## config.mk

```make
export PLATFORM = ihp-sg13g2
export DESIGN_NAME = qspi_psram_ctrl_flat
export DESIGN_NICKNAME = d
export VERILOG_FILES = /design/src/rtl/qspi_psram_ctrl_if.sv /design/src/rtl/qspi_psram_ctrl.sv /design/src/flat_wrapper.sv
export SDC_FILE = /design/constraint.sdc
export NUM_CORES = 1
export LEC_CHECK = 0
export ABC_AREA = 1
export BUFFER_PORTS_ARGS = -buffer_cell sg13g2_buf_2
export CAP_MARGIN = 10
export CORE_UTILIZATION = 40
export CTS_CLUSTER_DIAMETER = 80
export DETAILED_ROUTE_END_ITERATION = 6
export PLACE_DENSITY = 0.69
export SLEW_MARGIN = 15
export SYNTH_ARGS = -nofsm -noshare
export SYNTH_HDL_FRONTEND = slang
export SYNTH_SLANG_ARGS = --single-unit
export TNS_END_PERCENT = 10
```

## constraint.sdc

```tcl
create_clock -name clk_i -period 3.22 [get_ports clk_i]
set_input_delay 0.966 -clock clk_i [delete_from_list [all_inputs] [get_ports clk_i]]
set_output_delay 0.966 -clock clk_i [all_outputs]
set_load 0.02 [all_outputs]
```

## src/rtl/qspi_psram_ctrl_if.sv

```systemverilog
// rtl/qspi_psram_ctrl_if.sv - memory-bus request/response bundle for qspi_psram_ctrl
//
// Signals (directions seen from the controller):
//   req_i   in   request valid, taken on a rising edge where req_i & rdy_o
//   rdy_o   out  controller idle and unlocked
//   we_i    in   1 = write, 0 = read
//   adr_i   in   24-bit PSRAM byte address
//   size_i  in   0 = 1 byte, 1 = 2 bytes, 2/3 = 4 bytes
//   wdat_i  in   write data, little-endian
//   rdat_o  out  read data, little-endian, unused upper bytes zero
//   ack_o   out  one-cycle completion pulse
interface qspi_psram_ctrl_if;
  logic        req_i;
  logic        rdy_o;
  logic        we_i;
  logic [23:0] adr_i;
  logic [1:0]  size_i;
  logic [31:0] wdat_i;
  logic [31:0] rdat_o;
  logic        ack_o;

  modport master (
    output req_i, we_i, adr_i, size_i, wdat_i,
    input  rdy_o, rdat_o, ack_o
  );

  modport slave (
    input  req_i, we_i, adr_i, size_i, wdat_i,
    output rdy_o, rdat_o, ack_o
  );
endinterface

```

## src/rtl/qspi_psram_ctrl.sv

```systemverilog
// rtl/qspi_psram_ctrl.sv - host-side QSPI PSRAM controller (quad enable, quad write, quad fast read)
//
// Ports:
//   clk_i        in   system clock
//   rst_in       in   asynchronous active-low reset
//   bus          slave modport of qspi_psram_ctrl_if (req/rdy/we/adr/size/wdat/rdat/ack)
//   init_done_o  out  quad-mode unlock sequence completed
//   sck_o        out  serial clock, clk_i/2 while active, low in IDLE
//   cs_on        out  active-low chip select
//   sd_o         out  io3..io0 output data
//   sd_oe_o      out  io3..io0 output enables
//   sd_i         in   io3..io0 input data
module qspi_psram_ctrl #(
  parameter int DUMMY_CYCLES = 6,
  parameter int CS_GAP       = 1
) (
  input  logic                    clk_i,
  input  logic                    rst_in,
  qspi_psram_ctrl_if.slave        bus,
  output logic                    init_done_o,
  output logic                    sck_o,
  output logic                    cs_on,
  output logic [3:0]              sd_o,
  output logic [3:0]              sd_oe_o,
  input  logic [3:0]              sd_i
);

  typedef enum logic [2:0] {
    UNLOCK,
    IDLE,
    CMD,
    ADR,
    DUMMY,
    WDATA,
    RDATA,
    GAP
  } state_t;

  localparam logic [7:0] UNLOCK_CMD = 8'h35;
  localparam logic [7:0] WRITE_CMD  = 8'h38;
  localparam logic [7:0] READ_CMD   = 8'hEB;
  localparam logic [7:0] DUMMY_LAST = 8'(DUMMY_CYCLES - 1);
  localparam logic [7:0] GAP_LAST   = 8'(CS_GAP);

  state_t      state_q, state_d;
  logic        phase_q, phase_d;   // 0: next edge is phase L, 1: next edge is phase H
  logic [7:0]  cnt_q, cnt_d;       // SPI cycle index within the current state
  logic        sck_q, sck_d;
  logic        cs_n_q, cs_n_d;
  logic [3:0]  sd_q, sd_d;
  logic [3:0]  sd_oe_q, sd_oe_d;
  logic        rdy_q, rdy_d;
  logic        ack_q, ack_d;
  logic        init_done_q, init_done_d;
  logic [31:0] rdat_q, rdat_d;
  logic [31:0] rbuf_q, rbuf_d;
  logic        we_q, we_d;
  logic [23:0] adr_q, adr_d;
  logic [1:0]  size_q, size_d;
  logic [31:0] wdat_q, wdat_d;
  logic        xact_q, xact_d;     // GAP follows a bus transaction (not the unlock)

  logic        accept;
  logic [2:0]  bit_idx;
  logic [2:0]  adr_nib;
  logic [2:0]  dat_nib;
  logic [7:0]  cmd_byte;
  logic [7:0]  data_last;

  always_comb begin
    state_d     = state_q;
    phase_d     = phase_q;
    cnt_d       = cnt_q;
    sck_d       = sck_q;
    cs_n_d      = cs_n_q;
    sd_d        = sd_q;
    sd_oe_d     = sd_oe_q;
    rdy_d       = rdy_q;
    ack_d       = 1'b0;
    init_done_d = init_done_q;
    rdat_d      = rdat_q;
    rbuf_d      = rbuf_q;
    we_d        = we_q;
    adr_d       = adr_q;
    size_d      = size_q;
    wdat_d      = wdat_q;
    xact_d      = xact_q;

    accept    = bus.req_i & rdy_q;
    bit_idx   = 3'd7 - cnt_q[2:0];
    adr_nib   = 3'd5 - cnt_q[2:0];
    // Byte k goes out high nibble first: cycle 2k -> nibble 2k+1, cycle 2k+1 -> nibble 2k.
    dat_nib   = {cnt_q[2:1], ~cnt_q[0]};
    cmd_byte  = we_q ? WRITE_CMD : READ_CMD;
    data_last = (size_q == 2'd0) ? 8'd1 : (size_q == 2'd1) ? 8'd3 : 8'd7;

    case (state_q)
      IDLE: begin
        sck_d = 1'b0;
        if (accept) begin
          rdy_d   = 1'b0;
          state_d = CMD;
          phase_d = 1'b0;
          cnt_d   = 8'd0;
          we_d    = bus.we_i;
          adr_d   = bus.adr_i;
          size_d  = bus.size_i;
          wdat_d  = bus.wdat_i;
          rbuf_d  = 32'd0;
          xact_d  = 1'b1;
        end
      end
      default: begin
        if (!phase_q) begin
          // Phase L: SCK falls, pins change.
          sck_d   = 1'b0;
          phase_d = 1'b1;
          case (state_q)
            UNLOCK: begin
              cs_n_d  = 1'b0;
              sd_oe_d = 4'b0001;
              sd_d    = {3'b000, UNLOCK_CMD[bit_idx]};
            end
            CMD: begin
              cs_n_d  = 1'b0;
              sd_oe_d = 4'b0001;
              sd_d    = {3'b000, cmd_byte[bit_idx]};
            end
            ADR: begin
              cs_n_d  = 1'b0;
              sd_oe_d = 4'b1111;
              sd_d    = adr_q[{adr_nib, 2'b00} +: 4];
            end
            WDATA: begin
              cs_n_d  = 1'b0;
              sd_oe_d = 4'b1111;
              sd_d    = wdat_q[{dat_nib, 2'b00} +: 4];
            end
            DUMMY, RDATA: begin
              cs_n_d  = 1'b0;
              sd_oe_d = 4'b0000;
              sd_d    = 4'b0000;
            end
            default: begin
              // GAP: the first L edge also closes the transaction.
              cs_n_d  = 1'b1;
              sd_oe_d = 4'b0000;
              sd_d    = 4'b0000;
              if (cnt_q == 8'd0 && xact_q) begin
                ack_d  = 1'b1;
                xact_d = 1'b0;
                if (!we_q) begin
                  rdat_d = rbuf_q;
                end
              end
            end
          endcase
        end else begin
          // Phase H: SCK rises, sd_i sampled on this edge.
          sck_d   = 1'b1;
          phase_d = 1'b0;
          cnt_d   = cnt_q + 8'd1;
          case (state_q)
            UNLOCK: begin
              if (cnt_q == 8'd7) begin
                state_d = GAP;
                cnt_d   = 8'd0;
              end
            end
            CMD: begin
              if (cnt_q == 8'd7) begin
                state_d = ADR;
                cnt_d   = 8'd0;
              end
            end
            ADR: begin
              if (cnt_q == 8'd5) begin
                cnt_d = 8'd0;
                if (we_q) begin
                  state_d = WDATA;
                end else if (DUMMY_CYCLES == 0) begin
                  state_d = RDATA;
                end else begin
                  state_d = DUMMY;
                end
              end
            end
            DUMMY: begin
              if (cnt_q == DUMMY_LAST) begin
                state_d = RDATA;
                cnt_d   = 8'd0;
              end
            end
            WDATA: begin
              if (cnt_q == data_last) begin
                state_d = GAP;
                cnt_d   = 8'd0;
              end
            end
            RDATA: begin
              rbuf_d[{dat_nib, 2'b00} +: 4] = sd_i;
              if (cnt_q == data_last) begin
                state_d = GAP;
                cnt_d   = 8'd0;
              end
            end
            default: begin
              // GAP: after CS_GAP full SCK periods with CS high, the slot that
              // would be the next H edge instead parks SCK low in IDLE.
              if (cnt_q == GAP_LAST) begin
                state_d     = IDLE;
                sck_d       = 1'b0;
                cnt_d       = 8'd0;
                rdy_d       = 1'b1;
                init_done_d = 1'b1;
              end
            end
          endcase
        end
      end
    endcase
  end

  always_ff @(posedge clk_i or negedge rst_in) begin
    if (!rst_in) begin
      state_q     <= UNLOCK;
      phase_q     <= 1'b0;
      cnt_q       <= 8'd0;
      sck_q       <= 1'b0;
      cs_n_q      <= 1'b1;
      sd_q        <= 4'b0000;
      sd_oe_q     <= 4'b0000;
      rdy_q       <= 1'b0;
      ack_q       <= 1'b0;
      init_done_q <= 1'b0;
      rdat_q      <= 32'd0;
      rbuf_q      <= 32'd0;
      we_q        <= 1'b0;
      adr_q       <= 24'd0;
      size_q      <= 2'd0;
      wdat_q      <= 32'd0;
      xact_q      <= 1'b0;
    end else begin
      state_q     <= state_d;
      phase_q     <= phase_d;
      cnt_q       <= cnt_d;
      sck_q       <= sck_d;
      cs_n_q      <= cs_n_d;
      sd_q        <= sd_d;
      sd_oe_q     <= sd_oe_d;
      rdy_q       <= rdy_d;
      ack_q       <= ack_d;
      init_done_q <= init_done_d;
      rdat_q      <= rdat_d;
      rbuf_q      <= rbuf_d;
      we_q        <= we_d;
      adr_q       <= adr_d;
      size_q      <= size_d;
      wdat_q      <= wdat_d;
      xact_q      <= xact_d;
    end
  end

  assign bus.rdy_o   = rdy_q;
  assign bus.ack_o   = ack_q;
  assign bus.rdat_o  = rdat_q;
  assign init_done_o = init_done_q;
  assign sck_o       = sck_q;
  assign cs_on       = cs_n_q;
  assign sd_o        = sd_q;
  assign sd_oe_o     = sd_oe_q;

endmodule

```

## src/flat_wrapper.sv

```systemverilog
// flat-port wrapper written by rule: the top's interface ports become plain ports
module qspi_psram_ctrl_flat 
#(
  parameter int DUMMY_CYCLES = 6,
  parameter int CS_GAP       = 1
)
  (clk_i, rst_in, init_done_o, sck_o, cs_on, sd_o, sd_oe_o, sd_i, bus_req_i, bus_we_i, bus_adr_i, bus_size_i, bus_wdat_i, bus_rdy_o, bus_rdat_o, bus_ack_o);
  qspi_psram_ctrl_if bus_i ();
  input  logic clk_i;
  input  logic rst_in;
  output logic init_done_o;
  output logic sck_o;
  output logic cs_on;
  output logic [3:0] sd_o;
  output logic [3:0] sd_oe_o;
  input  logic [3:0] sd_i;
  input wire logic [$bits(bus_i.req_i)-1:0] bus_req_i;
  input wire logic [$bits(bus_i.we_i)-1:0] bus_we_i;
  input wire logic [$bits(bus_i.adr_i)-1:0] bus_adr_i;
  input wire logic [$bits(bus_i.size_i)-1:0] bus_size_i;
  input wire logic [$bits(bus_i.wdat_i)-1:0] bus_wdat_i;
  output wire logic [$bits(bus_i.rdy_o)-1:0] bus_rdy_o;
  output wire logic [$bits(bus_i.rdat_o)-1:0] bus_rdat_o;
  output wire logic [$bits(bus_i.ack_o)-1:0] bus_ack_o;
  assign bus_i.req_i = bus_req_i;
  assign bus_i.we_i = bus_we_i;
  assign bus_i.adr_i = bus_adr_i;
  assign bus_i.size_i = bus_size_i;
  assign bus_i.wdat_i = bus_wdat_i;
  assign bus_rdy_o = bus_i.rdy_o;
  assign bus_rdat_o = bus_i.rdat_o;
  assign bus_ack_o = bus_i.ack_o;
  qspi_psram_ctrl #(.DUMMY_CYCLES(DUMMY_CYCLES), .CS_GAP(CS_GAP)) u_core (.clk_i(clk_i), .rst_in(rst_in), .bus(bus_i), .init_done_o(init_done_o), .sck_o(sck_o), .cs_on(cs_on), .sd_o(sd_o), .sd_oe_o(sd_oe_o), .sd_i(sd_i));
endmodule
```

# Yosys cells after proc, flatten, opt, wreduce, memory -nomap -nowiden

Memory sizes are Yosys's and may differ from the RTL's.
Cells that the tools add are included.

Flip-flop bits (word level): 149
Memory bits (read-only): 8
Input port bits: 66
Output and inout port bits: 45
Word-level logic and storage cells: 128
Memories: 1

Add/sub/neg operators: 4
Order comparisons: 1
Equal/unequal tests: 19
Shift operators: 4
Mux-type cells: 53
Bitwise operators: 6
Reductions and logical operators: 23

Memories:

| memory           | words | bits a word | rd ports | clocked after memory_dff | write ports | RTL line               | source |
|---|---|---|---|---|---|---|---|
| (name not given) | 8     | 1           | 1        | 0                        | 0           | qspi_psram_ctrl.sv:122 | `sd_d = {3'b000, UNLOCK_CMD[bit_idx]};` |

Operators by type and width:

| cell                   | count |
|---|---|
| $mux 32                | 4 |
| $mux 8                 | 9 |
| $bwmux 32              | 1 |
| $shift 4x7->32 const A | 1 |
| $shiftx 32x6->4        | 1 |
| $shiftx 4x7->32        | 1 |
| $mux 3                 | 10 |
| $mux 1                 | 24 |
| $pmux 8 s3             | 1 |
| $shiftx 24x6->4        | 1 |
| $eq 8x3->1 const B     | 2 |
| $pmux 4 s4             | 1 |
| $ne 3x1->1 const B     | 5 |
| $pmux 3 s5             | 1 |
| $reduce_and 4->1       | 3 |
| $eq 3x3->1 const B     | 3 |
| $add 8x1->8 const B    | 1 |
| $eq 8x1->1 const B     | 1 |
| $eq 8x8->1             | 1 |
| $logic_not 8->1        | 1 |
| $pmux 4 s2             | 1 |
| $reduce_and 8->1       | 1 |
| $reduce_bool 2->1      | 4 |
| $reduce_or 2->1        | 4 |
| 19 further kinds       | 28 |

# Depth between registers and ports, before layout

Gate-level depths: netlist of run 1.

Depth in word-level cells: 8
Mapped depth: 14
Gate-level depth less buffers: 10

# Least setup slack after synthesis of run 1

Ideal clock, no wire load.

Kind: input port to flip-flop
Start: input bus_req_i
End: register u_core.rbuf_q[13]
Setup time: 128 ps
Arrival time: 1651 ps
Data required time: 3092 ps
Setup slack: 1441 ps
Stages: 9
Path buffers: 2
Cell sequence: nand2_1 -> nand2b_2 -> buf_4 -> nand2_2 -> nand2_2 -> buf_8 -> nor2_2 -> nand4_1 -> o21ai_1

Longest elaborated chain between the ends: 3

Ends and longest elaborated chain:

| element                           | RTL line               | source |
|---|---|---|
| start: declaration                | flat_wrapper.sv:17     | `input wire logic [$bits(bus_i.req_i)-1:0] bus_req_i;` |
| $and 1x1->1                       | qspi_psram_ctrl.sv:89  | `accept = bus.req_i & rdy_q;` |
| $ne 2x1->1 (no source line)       | --                     |  |
| $reduce_and 3->1 (no source line) | --                     |  |
| end signal: assignment            | qspi_psram_ctrl.sv:255 | `rbuf_q <= rbuf_d;` |
| end: declaration                  | qspi_psram_ctrl.sv:56  | `logic [31:0] rbuf_q, rbuf_d;` |

Every way passes these cells.
A chain may end at the register's enable or synchronous reset.

# Worst setup path in the final report of run 1

Start: register u_core.state_q[2]
End: register u_core.rdat_q[28], in the netlist u_core.bus.rdat_o[28]

Longest elaborated chain between the ends: 4
Elaborated cells on any way between the ends: 11
Classes of those cells: eq/ne: 6; bitwise: 2; reduce/logical: 3

Ends and longest elaborated chain:

| element                             | RTL line               | source |
|---|---|---|
| start: declaration                  | qspi_psram_ctrl.sv:45  | `state_t state_q, state_d;` |
| start signal: assignment            | qspi_psram_ctrl.sv:244 | `state_q <= state_d;` |
| $eq 3x2->1 (tied with other cells)  | qspi_psram_ctrl.sv:118 | `case (state_q)` |
| $reduce_or 6->1 (no source line)    | --                     |  |
| $not 1->1 (no source line)          | --                     |  |
| $reduce_and 5->1 (no source line) * | --                     |  |
| end signal: assignment              | qspi_psram_ctrl.sv:254 | `rdat_q <= rdat_d;` |
| end: declaration                    | qspi_psram_ctrl.sv:55  | `logic [31:0] rdat_q, rdat_d;` |

Mark *: on every way between the ends. The rest lies on a longest branch, timed or not.

==> summary.md, run 1 <==
| Metric | Value |
|---|---|
| Input/output buffers | `110` |
| Hold crit path type | `flip-flop to flip-flop` |
| Antenna diodes | `0` |
| First-pass DRT Iterations | `4` |
| Vias in the first global route | `between 5000 and 6000` |
| Total gr overflow | `0` |
| Initial antenna violation count | `0` |
| Total routing usage reported by global routing | `0.0718` |
| Yosys warnings | `1` |
| Vias per inst | `about 5.8` |
| P&R area growth vs syn | `20.5%` |
| Share of the synthesized area in the top cell type | `0.581` |
| Number of I/O pins | `111` |
| Post-route ant nets | `0` |
| Yosys cell types | `29` |
| Drc violations | `0` |
| First-pass GRT wire length | `36600 um` |
| Worst slew pin tran | `around 0.48 ns` |
| Clk Latency, worst-skew pair | `around 0.37 ns` |
| Die W | `~210 um` |
| Top FF cell, synth | `dfrbpq_1` |
| Relative slew slack | `0.807` |
| DRT iter0 DRCs | `approximately 220` |
| Post-CTS Setup Inserts | `0` |
| Hold WS | `around 0.28 ns` |
| Drt wl/cell | `between 20 and 30 um` |
| Detailed-route via count | `roughly 5100` |
| Synth area leaders | `dfrbpq_1 (58%), mux2_1 (8.1%), nand2_1 (7.0%), o21ai_1 (5.3%), nand3_1 (3.5%)` |
| Avg Inst Size Synth | `~18 um2` |
| Status | `complete, but fails checks` |
| Synthesis-stage register bit count | `roughly 150` |
| Drt total wl | `~24000 um` |
| FMAX | `roughly 530 MHz` |
| Setup crit start kind | `flip-flop` |
| Vert. Die Dim | `~210 um` |
| Pins over their fanout limit | `1` |
| Cts hold-fix bufs | `0` |
| Most common cell in the netlist | `dfrbpq_1` |
| Capturing element type of the critical path | `flip-flop` |
| CP max FO | `8` |
| Post-synth top area cell | `dfrbpq_1` |
| CTS Sinks | `about 150` |
| Clock Skew | `0.0106 ns` |
| CTS tree | `built` |
| Final Max Tran Viols | `0` |
| PwrDens | `308 nW/um2` |
| Post-DP HPWL | `between 15000 and 20000 um` |
| Final Hold Viols | `0` |
| Die ar. | `approximately 45000 um2` |
| Period utilization | `0.586` |
| Minimum clock period | `about 1.9 ns` |
| Failing checks | `max-fanout violations` |
| Clock slew at reported path FFs | `0.03 ns` |
| Max-cap violation count | `0` |
| Final setup vio count | `0` |
| Top cells by count, synth | `dfrbpq_1 (147), nand2_1 (120), o21ai_1 (72)` |
| FP Rows | `46` |
| Post-cts sizing count | `0` |
| Area of the mapped netlist | `about 12000 um2` |
| # Taps | `0` |
| Total CTS buffers | `49` |
| Worst Path Required | `about 3.5 ns` |
| Setup TNS | `0 ns` |
| Total core area | `30500 um2` |
| Initial Util | `0.405` |
| Worst vdd ir | `approximately 5.7 mV` |
| Routability Congestion | `about 0.53` |
| Layout cell share with drive strength beyond 1 | `0.209` |
| Syn_nets | `around 760` |
| Largest net degree at the start of global routing | `17` |
| Sequential area share after synthesis | `0.581` |
| CTS HTree Levels | `5` |
| P_leak | `roughly 1100 nW` |
| PnR Total Power | `4.61 mW` |
| Critical path type | `flip-flop to flip-flop` |
| Critical Path AT | `2.12 ns` |
| Maximum buffer depth of the clock tree | `3` |
| Root buf cell | `buf_8` |
| Final nets | `approximately 940` |
| RSZ-0062 raised after global routing | `false` |
| Mapped Cells | `between 600 and 700` |
-- critical path: stages, from the launching register on --
cell,delay (ns)
dfrbpq_1,0.31
inv_8,0.06
nand3_1,0.15
nand2_2,0.21
inv_2,0.11
nand4_1,0.44
buf_4,0.21
buf_1,0.14
o21ai_1,0.12
-- placed cells by master, fill, tap and decap left out, types with 12 or more instances in the layout --
cell and count:
dfrbpq_1 147, nand2_1 120, buf_2 110, inv_1 81, o21ai_1 72, buf_1 59, mux2_1 55, nand3_1 48
a21oi_1 39, nor2_1 35, buf_8 33, buf_16 16, nand4_1 15, a22oi_1 12
-- layout make-up --
cell class	count	area, um2
Fill cell	1742	15600
Sequential cell	147	7200
Multi-Input combinational cell	434	4270
Clock buffer	49	1500
Timing Repair Buffer	170	1440
Inverter	76	443
Clock inverter	13	70.8
-- where the power goes --
group,switching [mW],total (mW),internal (mW)
Sequential,0,2.42,2.42
Combinational,0.0364,0.0616,0.0251
Clock,0.641,2.13,1.48
Total,0.678,4.61,3.93
-- registers in the layout (all words and copies together) (netlist names), 2 cells and up --
name and flops:
u_core.sd_oe_o 2, u_core.wdat_q 32, u_core.size_q 2, u_core.cnt_q 8, u_core.adr_q 24, u_core.bus.rdat_o 32, u_core.sd_o 4, u_core.rbuf_q 32
u_core.state_q 3
-- worst paths after layout --
kind	from	slack, ns	to	cells after the start
worst min-delay path	u_core.init_done_o	0.28	u_core.init_done_o	1
worst max-delay path	u_core.state_q[2]	1.33	u_core.bus.rdat_o[28]	8
min in group asynchronous	rst_in	1.01	u_core.wdat_q[10]	2
worst min register to register	u_core.init_done_o	0.28	u_core.init_done_o	1
max in group asynchronous	rst_in	1.60	u_core.rbuf_q[19]	4
worst max register to register	u_core.state_q[2]	1.33	u_core.bus.rdat_o[28]	8
-- cell families after synthesis --
| family | Yosys count | share of synthesized area |
|---|---|---|
| compound gates | 127 | 0.0964 |
| flops | 147 | 0.581 |
| mux | 55 | 0.0806 |
| buf+inv | 116 | 0.0738 |
| simple gates | 252 | 0.168 |
-- stage by stage --
stage	worst slack, ns	instance area (um2)	std cells	util
final	1.33	14900	889	0.489
after floorplan	1.44	12400	697	-
after detailed placement	1.05	13400	827	0.437
after global placement	1.09	13400	827	0.437
after global routing	1.12	14900	889	0.489
after CTS	1.32	14900	889	0.489
-- metal layers --
metal   routed length [um]  track usage  vias to the layer above  share of wire
Metal1                   -            -                     2819              -
Metal2               11900        0.163                     2282           0.50
Metal3               11500        0.127                       44           0.48
Metal4                 276            0                        2          0.012
Metal5                  39            0                        -         0.0016
Power figures use the tool's default switching activity.
==> run 2: changes to the inputs <==
==> constraint.sdc (replaced) <==
create_clock -name clk_i -period 1.75 [get_ports clk_i]
set_input_delay 0.525 -clock clk_i [delete_from_list [all_inputs] [get_ports clk_i]]
set_output_delay 0.525 -clock clk_i [all_outputs]
set_load 0.02 [all_outputs]
==> run 2 against run 1 <==
  * The flow still finishes with violations (max-fanout violations)
  * Largest power group unchanged
  * Highest routed layer is now Metal4
  * Critical path type unchanged
  * Sequential share of layout area is 0.65 points lower
  * Worst hold slack better by 0.0064 ns
  * Die area stayed put
==> summary.md, run 2 (same netlist as run 1, synthesis figures left out) <==
| Metric | Value |
|---|---|
| Total CTS buffers | `49` |
| Maximum buffer depth of the clock tree | `3` |
| Die W | `about 210 um` |
| Detailed-route via count | `~5200` |
| First-pass GRT wire length | `37200 um` |
| Status | `complete, but fails checks` |
| Vert. Die Dim | `~210 um` |
| Post-CTS Setup Inserts | `0` |
| Total gr overflow | `0` |
| Final Hold Viols | `0` |
| Most common cell after layout, fill and taps aside | `dfrbpq_1` |
| Root buf cell | `buf_8` |
| Vias in the first global route | `5614` |
| Register area | `between 7000 and 8000 um2` |
| Initial antenna violation count | `0` |
| Die ar. | `between 40000 and 50000 um2` |
| Final setup vio count | `0` |
| Metal2 Wirelength | `12200 um` |
| Total routing usage reported by global routing | `0.0733` |
| CTS Sinks | `147` |
| Commonest non-fill, non-tap cells in the layout | `dfrbpq_1 (147), buf_2 (126), nand2_1 (120)` |
| Pins over their fanout limit | `1` |
| Clk Latency, worst-skew pair | `~0.37 ns` |
| Largest net degree at the start of global routing | `17` |
| RSZ-0062 raised after global routing | `false` |
| Post-route ant nets | `0` |
| Max Used Layer | `Metal4` |
| Worst Path Required | `~2 ns` |
| Antenna diodes | `0` |
| CTS HTree Levels | `5` |
| P_leak | `approximately 1100 nW` |
| Routability Congestion | `~0.53` |
| Clock Skew | `about 0.010 ns` |
| Post-cts sizing count | `0` |
| Max-cap violation count | `0` |
| Final nets | `966` |
| Pre-CTS setup slack | `roughly 0.16 ns` |
| Input/output buffers | `110` |
| Number of I/O pins | `~110` |
| Setup TNS | `0 ns` |
| Hold crit path type | `flip-flop to flip-flop` |
| Wire length on Metal4 | `418 um` |
| Total core area | `between 30000 and 40000 um2` |
| Dpl cells | `approximately 850` |
| CP max FO | `8` |
| DRT iter0 DRCs | `around 250` |
| Vias per inst | `5.76` |
| Initial Util | `0.405` |
| Setup crit start kind | `flip-flop` |
| Multi-input gate area | `4270 um2` |
| # Taps | `0` |
| Capturing element type of the critical path | `flip-flop` |
| PwrDens | `~560 nW/um2` |
| FP Rows | `46` |
| Drt total wl | `between 20000 and 25000 um` |
| Worst vdd ir | `about 12 mV` |
| Final worst slack | `0.247 ns` |
| Critical path type | `flip-flop to flip-flop` |
| Post-DP HPWL | `18700 um` |
| Final Max Tran Viols | `0` |
| Failing checks | `max-fanout violations` |
| Metal3 WL | `roughly 11000 um` |
| CTS tree | `built` |
| PnR Total Power | `about 8.5 mW` |
| Fillcell total | `approximately 1700` |
| FMAX | `665 MHz` |
| Post-Layout Cell Count | `between 900 and 1000` |
| Clock slew at reported path FFs | `roughly 0.030 ns` |
| Minimum clock period | `between 1.5 and 2 ns` |
| First-pass DRT Iterations | `4` |
| Relative slew slack | `0.856` |
| P&R area growth vs syn | `22.2%` |
| Drt wl/cell | `about 26 um` |
| Layout cell share with drive strength beyond 1 | `0.223` |
| Drc violations | `0` |
| Critical Path AT | `1.74 ns` |
| Cts hold-fix bufs | `0` |
| Worst slew pin tran | `~0.36 ns` |
| Period utilization | `0.859` |
[run 2: changes by cell type in the layout (fill, tap and decap cells not counted)]
cell	delta
buf_1	+5
buf_2	+16
buf_8	+1
[run 2: critical path, cell delays in order, from the launching register on]
cell and delay [ns]:
dfrbpq_1 0.31, nor2_1 0.09, inv_1 0.08, nor2_1 0.07, nor3_2 0.20, inv_2 0.08
nor3_2 0.23, buf_1 0.20, nand2_1 0.08, o21ai_1 0.04
[run 2: where the power goes]
group | switching (mW) | total (mW) | internal [mW]
Clock | 1.17 | 3.90 | 2.73
Combinational | 0.0676 | 0.121 | 0.0531
Sequential | 0 | 4.45 | 4.45
Total | 1.24 | 8.47 | 7.23
[run 2: layout make-up]
type                            instances  share of cell area
Clock buffer                           49              0.0994
Inverter                               76              0.0293
Sequential cell                       147               0.476
Multi-Input combinational cell        434               0.282
Timing Repair Buffer                  192               0.109
Clock inverter                         13             0.00468
[run 2: final timing paths]
| path | endpoint | start | slack (ns) | cells past startpoint |
|---|---|---|---|---|
| setup / recovery | u_core.bus.rdat_o[26] | u_core.state_q[2] | 0.25 | 9 |
| hold / removal | u_core.init_done_o | u_core.init_done_o | 0.28 | 1 |
| setup reg to reg | u_core.bus.rdat_o[26] | u_core.state_q[2] | 0.25 | 9 |
| hold reg to reg | u_core.init_done_o | u_core.init_done_o | 0.28 | 1 |
| max in group asynchronous | u_core.wdat_q[21] | rst_in | 0.86 | 3 |
| min in group asynchronous | u_core.rbuf_q[23] | rst_in | 0.55 | 2 |
[run 2: stage by stage]
stage               area, um2   util  hold WS, ns
floorplan               12400      -        0.267
global placement        13600  0.444        0.278
detailed placement      13600  0.444        0.275
CTS                     15100  0.495        0.275
global route            15100  0.495        0.296
finish                  15100  0.495        0.283
[run 2: per-layer routing]
layer	global-route usage	vias to the layer above
Metal5	0	-
Metal4	0	0
Metal3	0.125	67
Metal2	0.172	2310
Metal1	-	2868
==> run 3: changes to the inputs <==
--- a/config.mk
+++ b/config.mk
@@ -8,10 +8,12 @@
 export ABC_AREA = 1
 export BUFFER_PORTS_ARGS = -buffer_cell sg13g2_buf_2
 export CAP_MARGIN = 10
+export CELL_PAD_IN_SITES_DETAIL_PLACEMENT = 1
+export CELL_PAD_IN_SITES_GLOBAL_PLACEMENT = 1
 export CORE_UTILIZATION = 40
 export CTS_CLUSTER_DIAMETER = 80
 export DETAILED_ROUTE_END_ITERATION = 6
-export PLACE_DENSITY = 0.69
+export PLACE_DENSITY = 0.81
 export SLEW_MARGIN = 15
 export SYNTH_ARGS = -nofsm -noshare
 export SYNTH_HDL_FRONTEND = slang
==> run 3 against run 2 <==
  * The flow still finishes with violations (max-fanout violations)
  * Wire length up 14%
  * Register-to-register slack got worse by 0.09 ns
  * Critical path depth stayed put
  * Combinational power grew 3%
  * Critical endpoint is now u_core.rbuf_q[30]
  * Highest routed layer unchanged
==> summary.md, run 3 (same netlist as run 1, synthesis figures left out) <==
| Metric | Value |
|---|---|
| Root buf cell | `buf_8` |
| Vert. Die Dim | `between 200 and 250 um` |
| Antenna diodes | `0` |
| Metal3 WL | `12100 um` |
| Post-route ant nets | `0` |
| Final setup vio count | `0` |
| First-pass GRT wire length | `approximately 42000 um` |
| Status | `complete, but fails checks` |
| Vias in the first global route | `slightly below 6000` |
| Die W | `211 um` |
| CP max stage cell | `dfrbpq_1` |
| Vias per inst | `roughly 6.0` |
| Setup crit start kind | `flip-flop` |
| Commonest non-fill, non-tap cells in the layout | `dfrbpq_1 (146), nand2_1 (120), buf_2 (120)` |
| Capturing element type of the critical path | `flip-flop` |
| CTS HTree Levels | `5` |
| Initial antenna violation count | `0` |
| Multi-input gate area | `approximately 4300 um2` |
| Total gr overflow | `0` |
| Fillcell total | `~2000` |
| Minimum clock period | `~1.6 ns` |
| Routability Congestion | `between 0.5 and 0.6` |
| Worst path cell trace | `buf_1 -> nand2_1 -> nand2_1 -> a21oi_1 -> nor2_1 -> buf_1 -> buf_1 -> nand3_1 -> o21ai_1` |
| Worst vdd ir | `between 5 and 6 mV` |
| Maximum buffer depth of the clock tree | `3` |
| Pins over their fanout limit | `1` |
| Clk Latency, worst-skew pair | `between 0.3 and 0.4 ns` |
| Register area | `7200 um2` |
| # Taps | `0` |
| Post-DP HPWL | `20400 um` |
| CTS Sinks | `147` |
| P&R area growth vs syn | `22.5%` |
| Initial Util | `0.405` |
| CP dominant cell by count | `buf_1` |
| Input/output buffers | `110` |
| Detailed-route via count | `5441` |
| Wire length on Metal4 | `between 200 and 250 um` |
| Worst Path Required | `~2.0 ns` |
| Clock slew at reported path FFs | `around 0.030 ns` |
| Period utilization | `0.909` |
| Total core area | `approximately 30000 um2` |
| Hold crit path type | `flip-flop to flip-flop` |
| CP max FO | `8` |
| Failing checks | `max-fanout violations` |
| Worst slew pin tran | `about 0.46 ns` |
| Setup TNS | `0 ns` |
| CTS tree | `built` |
| Drt total wl | `between 20000 and 30000 um` |
| Layout cell share with drive strength beyond 1 | `0.223` |
| FP Rows | `46` |
| Critical path's largest stage delay | `about 0.22 ns` |
| Relative slew slack | `0.818` |
| Final Max Tran Viols | `0` |
| Post-CTS Setup Inserts | `0` |
| Drt wl/cell | `29.9 um` |
| RSZ-0062 raised after global routing | `false` |
| PnR Total Power | `around 8.5 mW` |
| FMAX | `approximately 630 MHz` |
| First-pass DRT Iterations | `4` |
| Total routing usage reported by global routing | `0.0829` |
| DRT iter0 DRCs | `roughly 250` |
| Final Hold Viols | `0` |
| Final nets | `966` |
| Most common cell after layout, fill and taps aside | `dfrbpq_1` |
| Total CTS buffers | `a little under 50` |
| Critical path type | `flip-flop to flip-flop` |
| Metal2 Wirelength | `around 15000 um` |
| Drc violations | `0` |
| Largest net degree at the start of global routing | `17` |
| Number of I/O pins | `around 110` |
| P_leak | `roughly 970 nW` |
| Max-cap violation count | `0` |
| Clock Skew | `between 0.004 and 0.005 ns` |
| Critical Path AT | `about 1.8 ns` |
| PwrDens | `around 560 nW/um2` |
| Die ar. | `around 45000 um2` |
[run 3: worst paths after layout]
path | startpoint | end | cells past startpoint | slack [ns]
worst max-delay path | u_core.cnt_q[1] | u_core.rbuf_q[30] | 9 | 0.16
worst min-delay path | u_core.rbuf_q[2] | u_core.rbuf_q[2] | 2 | 0.29
worst max register to register | u_core.cnt_q[1] | u_core.rbuf_q[30] | 9 | 0.16
worst min register to register | u_core.rbuf_q[2] | u_core.rbuf_q[2] | 2 | 0.29
max in group asynchronous | rst_in | u_core.cnt_q[6] | 3 | 0.87
min in group asynchronous | rst_in | u_core.wdat_q[22] | 1 | 0.42
[run 3: final cells by class]
cell class | count | area share
Clock buffer | 49 | 0.0992
Clock inverter | 13 | 0.00467
Inverter | 76 | 0.0292
Multi-Input combinational cell | 434 | 0.282
Sequential cell | 147 | 0.475
Timing Repair Buffer | 192 | 0.110
[run 3: metrics by stage]
step,instance area (um2),setup slack [ns],cells,util,hold slack (ns)
floorplan,12400,0.412,697,-,0.267
global placement,13600,0.0980,849,0.445,0.277
detailed placement,13600,0.0632,849,0.445,0.279
CTS,15200,0.155,911,0.496,0.290
global route,15200,0.000398,911,0.496,0.307
finish,15200,0.160,911,0.496,0.287
[run 3: critical path: cells and delay by family, from the launching register on]
kind / cells / cell delay (ns)
AOI/OAI and AO/OA: 2 / 0.21
buffers and inverters: 3 / 0.49
DFF: 1 / 0.22
and+or+nand+nor: 4 / 0.54
[run 3: repair_timing]
item	4_1_cts	5_1_grt
hold buffers	0	0
endpoints found under the setup margin	0	3
resized for setup	0	2
[run 3: where the power goes]
group	switching (mW)	internal (mW)
Combinational	0.0718	0.0528
Sequential	0	4.45
Clock	1.20	2.73
[run 3: metal layers]
layer	part of all wire	vias up	global-route usage
Metal4	0.0086	0	0.000199
Metal3	0.44	53	0.132
Metal1	-	2870	-
Metal5	0	-	0
Metal2	0.55	2518	0.208
